### config.mk
export PLATFORM = ihp-sg13g2
export DESIGN_NAME = sc_bs_decoder
export DESIGN_NICKNAME = d
export VERILOG_FILES = /design/src/rtl/sc_bs_decoder.sv
export SDC_FILE = /design/constraint.sdc
export NUM_CORES = 1
export LEC_CHECK = 0
export BUFFER_PORTS_ARGS = -buffer_cell sg13g2_buf_2
export CAP_MARGIN = 10
export CORE_UTILIZATION = 60
export DETAILED_ROUTE_END_ITERATION = 6
export GPL_TIMING_DRIVEN = 0
export HOLD_SLACK_MARGIN = 0.08
export PLACE_DENSITY = 0.86
export SLEW_MARGIN = 25
export SYNTH_ARGS = -nofsm -noshare
export SYNTH_HDL_FRONTEND = slang
export SYNTH_SLANG_ARGS = --single-unit
### constraint.sdc
create_clock -name clk -period 3.12 [get_ports clk]
set_input_delay 0.156 -clock clk [delete_from_list [all_inputs] [get_ports clk]]
set_output_delay 0.156 -clock clk [all_outputs]
set_load 0.005 [all_outputs]
### src/rtl/sc_bs_decoder.sv
// Stochastic/unary bitstream decoder: counts the ones in a frame of FRAME_WORDS
// input words and presents the total through a valid/ready output register.
module sc_bs_decoder #(
  parameter int BS_WIDTH    = 32,
  parameter int FRAME_WORDS = 4,
  parameter int CNT_WIDTH   = $clog2(BS_WIDTH*FRAME_WORDS+1)
) (
  input  logic                 clk,
  input  logic                 rst_n,
  input  logic                 flush,
  input  logic [BS_WIDTH-1:0]  bs_in,
  input  logic                 in_valid,
  output logic                 in_ready,
  output logic [CNT_WIDTH-1:0] cnt_out,
  output logic                 out_valid,
  input  logic                 out_ready
);

  // Valid/ready: a transfer happens on a rising edge where valid and ready are
  // both high; valid/data hold while ready is low; flush overrides any transfer.
  localparam int WC_W = (FRAME_WORDS > 1) ? $clog2(FRAME_WORDS) : 1;
  localparam logic [WC_W-1:0] LAST_WORD = WC_W'(FRAME_WORDS - 1);

  localparam logic [0:0] ST_ACCUM = 1'b0;
  localparam logic [0:0] ST_HOLD  = 1'b1;

  logic [0:0]           state_q, state_d;
  logic [CNT_WIDTH-1:0] acc_q, acc_d;
  logic [CNT_WIDTH-1:0] cnt_q, cnt_d;
  logic [WC_W-1:0]      wcnt_q, wcnt_d;
  logic                 live_q;
  logic [CNT_WIDTH-1:0] pop;
  logic                 beat;
  logic                 out_fire;

  always_comb begin
    pop = '0;
    for (int i = 0; i < BS_WIDTH; i++) begin
      pop = pop + CNT_WIDTH'(bs_in[i]);
    end
  end

  // live_q keeps in_ready low until the first edge after reset release.
  assign in_ready  = live_q & (state_q == ST_ACCUM);
  assign out_valid = (state_q == ST_HOLD);
  assign cnt_out   = cnt_q;
  assign beat      = in_valid & in_ready & ~flush;
  assign out_fire  = out_valid & out_ready & ~flush;

  always_comb begin
    state_d = state_q;
    acc_d   = acc_q;
    wcnt_d  = wcnt_q;
    cnt_d   = cnt_q;
    if (flush) begin
      state_d = ST_ACCUM;
      acc_d   = '0;
      wcnt_d  = '0;
    end else if (state_q == ST_ACCUM) begin
      if (beat) begin
        if (wcnt_q == LAST_WORD) begin
          cnt_d   = acc_q + pop;
          acc_d   = '0;
          wcnt_d  = '0;
          state_d = ST_HOLD;
        end else begin
          acc_d  = acc_q + pop;
          wcnt_d = wcnt_q + WC_W'(1);
        end
      end
    end else if (out_fire) begin
      state_d = ST_ACCUM;
    end
  end

  always_ff @(posedge clk or negedge rst_n) begin
    if (!rst_n) begin
      state_q <= ST_ACCUM;
      acc_q   <= '0;
      wcnt_q  <= '0;
      cnt_q   <= '0;
      live_q  <= 1'b0;
    end else begin
      state_q <= state_d;
      acc_q   <= acc_d;
      wcnt_q  <= wcnt_d;
      cnt_q   <= cnt_d;
      live_q  <= 1'b1;
    end
  end

endmodule

# Word-level counts from Yosys, hierarchy flattened
# Cells that the tools add are included.
# Widths: inputs -> output; s select.
# word_totals
ff_bits,20
input_bits,37
wordCells,63
# classes
addsub,33
eq_ne,2
muxes,13
bitwise_logic,7
reduce_logical,3
# ops
op,count
$add 8x1->8,24
$mux 8,4
$add 7x1->8,1
$add 8x8->8,1
$mux 2,4
$add 6x1->7,1
$add 5x1->6,1
$add 4x1->5,1
$and 1x1->1,5
$mux 1,5
$add 3x1->4,1
$reduce_and 4->1,1
$add 2x1->3,1
$add 1x1->2,1
$add 2x1->2 const B,1
$eq 2x2->1 const B,1
$ne 2x2->1 const B,1
$not 1->1,2
$reduce_and 2->1,1
$reduce_bool 2->1,1

# Logic depth before layout (Yosys ltp)
# Gate-level depths: netlist (run 1).
# depth
ltp_word,36
mapped_depth,18
depth_no_buf,16

# Worst setup path after synthesis (run 1)
# Ideal clock, no wire load.
# synth_timing
path_kind,input to register
from,in bs_in[13]
to,reg acc_q[7]
setup_ns,0.117
arrival_ns,2.555
path_slack_ns,0.449
cell_stages,17
path_cell_list,xnor2_1 -> xnor2_1 -> mux2_1 -> and4_1 -> nor2_1 -> xor2_1 -> xnor2_1 -> xor2_1 -> a221oi_1 -> buf_1 -> a22oi_1 -> nand4_1 -> a221oi_1 -> o21ai_1 -> a21oi_2 -> xor2_1 -> a21o_1
# synth_via
elab_chain_len,24
# synth_rtl
element,line_no,source
from (decl),11,"input logic [BS_WIDTH-1:0] bs_in,"
$add 8x1->8 (19 in series),39,pop = pop + CNT_WIDTH'(bs_in[i]);
$add 8x8->8,67,acc_d = acc_q + pop;
$mux 8,61,if (wcnt_q == LAST_WORD) begin
$mux 8,60,if (beat) begin
$mux 8,59,end else if (state_q == ST_ACCUM) begin
$mux 8,55,if (flush) begin
to (signal assigned),79,acc_q <= '0;
to (signal assigned),85,acc_q <= acc_d;
to (decl),28,"logic [CNT_WIDTH-1:0] acc_q, acc_d;"
# No other way between the ends. The select of a mux whose other input is x is not followed.
# A chain may end at the register's enable or synchronous reset.

# Worst setup path in the final report (run 1)
# layout_timing
from,in bs_in[25]
to,"reg cnt_q[7], in the netlist cnt_out[7]"
# layout_via
elab_chain_len,8
# layout_rtl
element,line_no,source
$add 8x1->8 (7 in series),39,
$add 8x8->8,62,cnt_d = acc_q + pop;
to (signal assigned),87,cnt_q <= cnt_d;
to (decl),29,"logic [CNT_WIDTH-1:0] cnt_q, cnt_d;"
# No other way between the ends.

==> summary.md, run 1 <==
| Metric | Value |
|---|---|
| Worst Tran Pin Value | about 0.38 ns |
| Final WL | roughly 8600 um |
| Worst-path clk slew | ~0.04 ns |
| Leading area contributor after synthesis | dfrbpq_1 |
| Nets | 490 |
| Vias | approximately 2800 |
| Setup violations, final | 0 |
| Clock buffer depth | 2 |
| # diodes | 0 |
| Initial core utilization | between 60% and 70% |
| Crit-path slowest cell | xnor2_1 |
| CTS tree | built |
| Internal power | ~0.0011 W |
| Final instance area | 5330 sq um |
| Vias in the first global route | ~2500 |
| CP Capture Type | flip-flop |
| NetSw | ~0.00087 W |
| Fraction of post-synthesis cell area in the top cell type by area | approximately a fifth |
| Worst Clk Skew | 0.00228 ns |
| DRC viols | 0 |
| Switching share of total power | 44.3% |
| Pwr/cell area | 367 nW/um^2 |
| Slowest stage delay, CP | ~0.29 ns |
| Area Overhead vs Synth | 13.4% |
| Final Critical Period | 2.85 ns |
| Number of buffers created by CTS | 5 |
| Worst-Skew Late Latency | 0.19 ns |
| Initial DRC count | between 150 and 200 |
| Cell Chain, Critical Path | buf_2 > xnor2_1 > xnor2_1 > xnor2_1 > xnor2_1 > o21ai_1 > a21oi_2 > xnor2_1 > xor2_1 > nand3_1 > buf_1 > nand3_1 > nand4_1 > a221oi_1 > o21ai_1 > buf_2 > a21oi_2 > xor2_1 > mux2_1 |
| CTS Root Cell | buf_4 |
| Placeable Area | around 7600 sq um |
| Register area share after synthesis | about a fifth |
| Worst min-delay path category | in2reg |
| Final setup margin | 0.269 ns |
| Setup CP Type | in2reg |
| Placed Area | 5110 sq um |
| Max-cap check violation count | 0 |
| Filler cell count in the final layout | 403 |
| Routability Congestion | approximately 0.51 |
| Wirelength per Cell | about 19 um |
| Distinct cells, synth | 31 |
| Initial antenna violation count | 0 |
| Peak supply drop | 6.97 mV |
| Worst hold margin | around 0.11 ns |
| Reg area | between 900 and 1000 sq um |
| Final setup TNS | 0 ns |
| #FFs+latches synth | 20 |
| Max-fanout violation count | 0 |
| Most used cell, CP | xnor2_1 |
| Comb pwr share | 73.0% |
| Max Slew Vio Count | 0 |
| Pin count of the biggest net entering global routing | 9 |
| Main area contributors after synthesis | dfrbpq_1 21%, xnor2_1 15%, o21ai_1 8.9%, nand2_1 7.3%, a21oi_1 5.4% |
| Synthesized Nets | around 420 |
| Number of well taps | 0 |
| Crit-path max FO | 7 |
| Die area | 15300 sq um |
| Clock share of power | under 10% |
| Critical path arrival | 2.92 ns |
| Total track usage | 7.37% |
| Yosys warns | 1 |
| Routed Antenna Nets | 0 |
| Horiz. Die Dim | 124 um |
| Router iterations before antenna repair | 4 |
| Post-synthesis cell count | roughly 390 |
| Footprint of the multi-input gates | approximately 3500 sq um |
| Layout cell share with drive strength beyond 1 | 12.9% |
| Max-slew headroom | 84.6% |
| Grt total ovfl | 0 |
| Die height | between 100 and 150 um |
| Largest delay share family, worst path | XOR/XNOR gates |
| Period utilization | between 90% and 100% |
| H-tree lvl count | 2 |
| I/O Pins | 47 |
| Average vias per placed instance | approximately 6 |
| CP startpoint kind | input pin |
| Final hold viol count | 0 |
| Leakage power | approximately 170 nW |
| Outcome | complete, no violations |
| Setup WS pre-CTS | -0.0536 ns |
| CTS Sinks | 20 |
| Synth Area per Inst | between 10 and 15 sq um |
| Critical Path RT | roughly 3.2 ns |
| Global-route wire length before repair | between 10000 and 15000 um |
| Input/output buffers | 39 |
| Hpwl dp | 6880 um |
| Seq pwr share | 21.3% |
| Post-Synthesis Cell Area | approximately 4700 sq um |
| Fmax achieved | around 0.35 GHz |
| Rows | 23 |
| Buf/Inv on CP | 3 |
==> per-layer routing <==
layer	routed length, um	GRT usage, %	vias to the layer above
Metal1	-	-	1469
Metal2	5120	21.2	1230
Metal3	3240	9.66	69
Metal4	281	0.184	0
Metal5	0	0	-
==> power by group through the flow <==
| stage | logic [W] | registers, W | clock network (W) |
|---|---|---|---|
| after detailed placement | 0.00125 | 0.000415 | 0 |
| after global placement | 0.00121 | 0.000414 | 0 |
| after global routing | 0.00157 | 0.000419 | 0.000124 |
| after floorplan | 0.00103 | 0.000411 | 0 |
| after CTS | 0.00129 | 0.000411 | 0.000114 |
| final | 0.00143 | 0.000417 | 0.000112 |
==> final cells by class <==
type | count | share of cell area, %
inverters | 11 | 1.12
flip-flops and latches | 20 | 18.4
plain buffers | 15 | 2.35
tie cells | 1 | 0.136
multi-input cells | 338 | 66.5
clock buffers | 5 | 1.36
repair buffers | 61 | 10.1
==> metrics by stage <==
step	std cells	total power (W)	util (%)
after floorplan	386	0.00144	-
after global placement	425	0.00162	66.2
after detailed placement	432	0.00167	66.9
after CTS	439	0.00182	68.1
after global routing	451	0.00212	69.8
final	451	0.00196	69.8
==> sequential cells by signal, summed over array words and instances (netlist names) <==
| signal | cells |
|---|---|
| wcnt_q | 2 |
| acc_q | 8 |
| live_q | 1 |
| out_valid | 1 |
| cnt_out | 8 |
==> kinds of logic after synthesis <==
family	after synthesis	synth area share, %
buffers and inverters	27	4.09
AND/OR/NAND/NOR	160	29.5
XOR/XNOR	64	19.8
AO/OA/AOI/OAI	108	23.3
multiplexers	6	2.31
flip-flops	20	20.8
other	1	0.154
==> what timing repair did <==
action,CTS,global route
hold buffers,0,0
resized for setup,1,4
cloned,0,0
pin swaps,1,9
setup buffers,2,13
endpoints found under the setup margin,6,8
==> synth_stat cells <==
cell type	number
a21o_1	19
a21oi_1	28
a21oi_2	3
a221oi_1	3
a22oi_1	9
and2_1	12
and3_1	4
and4_1	1
buf_1	15
buf_8	1
dfrbpq_1	20
inv_1	11
mux2_1	6
nand2_1	47
nand2b_1	15
nand3_1	13
nand3b_1	1
nand4_1	6
nor2_1	28
nor2b_1	6
nor2b_2	1
nor3_1	7
nor4_1	1
nor4_2	1
o21ai_1	46
or2_1	12
or3_1	4
or4_1	1
tiehi	1
xnor2_1	48
xor2_1	16
==> layout by cell type, fill, tap and decap left out, types with 4 or more instances in the layout <==
cell type and count:
a22oi_1 9, buf_2 40, nor2b_1 6, a21oi_1 28
nor3_1 6, dfrbpq_1 19, buf_1 33, nand2_1 47
and2_1 12, nor2_1 27, nand4_1 6, inv_1 11
xnor2_1 48, nand2b_1 15, xor2_1 16, a21o_1 19
buf_4 6, nand3_1 13, o21ai_1 46, and3_1 4
or3_1 4, or2_1 12, mux2_1 6
==> final timing paths <==
check | depth (start not counted) | slack [ns] | end | from
setup / recovery | 19 | 0.27 | cnt_out[7] | bs_in[25]
hold reg to reg | 2 | 0.28 | cnt_out[6] | cnt_out[6]
setup reg to reg | 20 | 0.27 | cnt_out[7] | acc_q[0]
max in group asynchronous | 3 | 2.50 | acc_q[3] | rst_n
hold / removal | 2 | 0.11 | out_valid | out_ready
min in group asynchronous | 2 | 0.31 | cnt_out[7] | rst_n
Power figures use the tool's default switching activity.
==> inputs of run 2 (changes only) <==
--- a/config.mk
+++ b/config.mk
@@ -9,3 +9,5 @@
 export CAP_MARGIN = 10
-export CORE_UTILIZATION = 60
+export CORE_MARGIN = 30
+export CORE_UTILIZATION = 61
+export CTS_BUF_LIST = sg13g2_buf_8
 export DETAILED_ROUTE_END_ITERATION = 6
@@ -13,3 +15,3 @@
 export HOLD_SLACK_MARGIN = 0.08
-export PLACE_DENSITY = 0.86
+export PLACE_DENSITY = 0.87
 export SLEW_MARGIN = 25
--- a/constraint.sdc
+++ b/constraint.sdc
@@ -3,2 +3,2 @@
 set_output_delay 0.156 -clock clk [all_outputs]
-set_load 0.005 [all_outputs]
+set_load 0.02 [all_outputs]
==> summary.md, run 2 (synthesized netlist as in run 1, its figures left out) <==
| Metric | Value |
|---|---|
| Outcome | complete, no violations (unchanged) |
| Grt total ovfl | 0 (unchanged) |
| Setup CP Type | reg2reg (was in2reg) |
| Worst min-delay path category | in2reg (unchanged) |
| Critical path arrival | 2.96 ns (was 2.92 ns) |
| Number of buffers created by CTS | 5 (unchanged) |
| Die area | 21800 sq um (was 15300 sq um) |
| DRC viols | 0 (unchanged) |
| Area Overhead vs Synth | 16.2% (was 13.4%) |
| Total track usage | 5.70% (was 7.37%) |
| Wire length on Metal4 | 393 um (was 281 um) |
| Die height | 148 um (was 124 um) |
| Routability Congestion | 0.535 (was 0.507) |
| Pin count of the biggest net entering global routing | 9 (unchanged) |
| Final WL | 9570 um (was 8640 um) |
| Placed Area | 5110 sq um (unchanged) |
| CTS Hold Bufs | 0 (unchanged) |
| Nets | 503 (was 490) |
| Input/output buffers | 39 (unchanged) |
| Vias | 2744 (was 2768) |
| Most frequent cells in the layout | 48 x xnor2_1, 47 x nand2_1, 46 x o21ai_1, 46 x buf_2, 41 x buf_1 (was 48 x xnor2_1, 47 x nand2_1, 46 x o21ai_1) |
| Max-fanout violation count | 0 (unchanged) |
| Router iterations before antenna repair | 4 (unchanged) |
| Metal3 wire len | 3430 um (was 3240 um) |
| Period utilization | 94.2% (was 91.4%) |
| I/O Pins | 47 (unchanged) |
| Global-route wire length before repair | 15000 um (was 13800 um) |
| Hpwl dp | 7660 um (was 6880 um) |
| Worst-Skew Late Latency | 0.14 ns (was 0.19 ns) |
| Filler cell count in the final layout | 395 (was 403) |
| Placeable Area | 7600 sq um (was 7640 sq um) |
| Max-slew headroom | 86.7% (was 84.6%) |
| Initial DRC count | 198 (was 152) |
| Worst Tran Pin Value | 0.333 ns (was 0.385 ns) |
| Most common cell after layout, fill and taps aside | xnor2_1 (unchanged) |
| Fmax achieved | 0.340 GHz (was 0.351 GHz) |
| # diodes | 0 (unchanged) |
| Leakage power | 161 nW (was 171 nW) |
| CTS Root Cell | buf_8 (was buf_4) |
| Routed Antenna Nets | 0 (unchanged) |
| Finished Layout Cells | 464 (was 451) |
| Final hold viol count | 0 (unchanged) |
| Rows | 23 (unchanged) |
| Setup violations, final | 0 (unchanged) |
| Horiz. Die Dim | 148 um (was 124 um) |
| Max-cap check violation count | 0 (unchanged) |
| Vias in the first global route | 2579 (was 2521) |
| Crit-path max FO | 7 (unchanged) |
| Critical Path RT | 3.14 ns (was 3.19 ns) |
| Worst Clk Skew | 0.00186 ns (was 0.00228 ns) |
| Worst-path clk slew | 0.03 ns (was 0.04 ns) |
| Final Critical Period | 2.94 ns (was 2.85 ns) |
| Pwr/cell area | 385 nW/um^2 (was 367 nW/um^2) |
| Wirelength per Cell | 20.6 um (was 19.2 um) |
| Final instance area | 5460 sq um (was 5330 sq um) |
| CP startpoint kind | flip-flop (was input pin) |
| Max Slew Vio Count | 0 (unchanged) |
| Clock buffer depth | 2 (unchanged) |
| DRT Metal2 WL | 5750 um (was 5120 um) |
| CP Capture Type | flip-flop (unchanged) |
| Number of well taps | 0 (unchanged) |
| Initial core utilization | 61.9% (was 61.6%) |
| CTS tree | built (unchanged) |
| Initial antenna violation count | 0 (unchanged) |
| Peak supply drop | 7.25 mV (was 6.97 mV) |
| Inst Count DP | 432 (unchanged) |
| Average vias per placed instance | 5.91 (was 6.14) |
| H-tree lvl count | 2 (unchanged) |
| Final setup TNS | 0 ns (unchanged) |
| Layout cell share with drive strength beyond 1 | 13.1% (was 12.9%) |
| CTS Sinks | 20 (unchanged) |
run 2: cell types whose count changed in the layout (fill, tap and decap cells not counted):
cell,previous run,this run
buf_2,40,46
and4_1,0,1
buf_1,33,41
and4_2,1,0
buf_8,2,6
dfrbpq_1,19,20
buf_4,6,1
dfrbpq_2,1,0
run 2: worst paths after layout:
path                             from    endpoint  slack (ns)  cells past startpoint
max in group asynchronous       rst_n   wcnt_q[0]        2.47                      3
max                          acc_q[0]    acc_q[7]        0.18                     22
min in group asynchronous       rst_n    acc_q[5]        0.45                      2
min reg2reg                cnt_out[6]  cnt_out[6]        0.28                      2
max reg2reg                  acc_q[0]    acc_q[7]        0.18                     22
min                             flush   wcnt_q[0]        0.16                      2
run 2: metrics by stage:
| step | hold WS [ns] | setup WS, ns | total power, W | util (%) |
|---|---|---|---|---|
| floorplan | 0.212 | 0.449 | 0.00145 | - |
| global placement | 0.271 | 0.0253 | 0.00163 | 66.6 |
| detailed placement | 0.276 | -0.155 | 0.00169 | 67.2 |
| CTS | 0.157 | 0.00191 | 0.00194 | 69.5 |
| global route | 0.160 | -0.0526 | 0.00226 | 71.9 |
| finish | 0.164 | 0.181 | 0.00211 | 71.9 |
run 2: worst max-delay path, stage by stage, from the launching register on:
cell      delay [ns]
dfrbpq_1        0.17
buf_1           0.14
or2_1           0.11
a21oi_1         0.07
o21ai_1         0.12
buf_2           0.12
a22oi_1         0.07
buf_4           0.09
buf_1           0.08
nor3_2          0.14
a21oi_2         0.08
xnor2_1         0.16
xor2_1          0.19
nand3_1         0.20
nand3_1         0.11
nand4_1         0.10
buf_2           0.11
a221oi_1        0.14
o21ai_1         0.17
buf_2           0.13
a21oi_2         0.06
xor2_1          0.14
a21o_1          0.13
run 2: report_power, final:
group / switching (W) / internal, W / total [W]
sequential: 0.0000155 / 0.000397 / 0.000412
clock: 0.0000630 / 0.000118 / 0.000181
combinational: 0.000842 / 0.000670 / 0.00151
run 2: timing repair:
action / 4_1_cts / 5_1_grt
pin swaps: 4 / 10
setup buffers: 6 / 21
resized for setup: 2 / 1
endpoints found under the setup margin: 8 / 8
run 2: per-layer routing:
layer / track usage (%) / share of wire, %
Metal2: 16.4 / 60
Metal5: 0 / 0
Metal3: 7.45 / 36
Metal4: 0 / 4.1
run 2: cell type report:
class	instances	area (sq um)	area share (%)
buffer	16	132	2.42
clock buffer	5	118	2.16
inverter	11	59.9	1.10
multi-input combinational	338	3550	64.9
sequential	20	980	17.9
tie	1	7.26	0.133
timing repair buffer	73	621	11.4
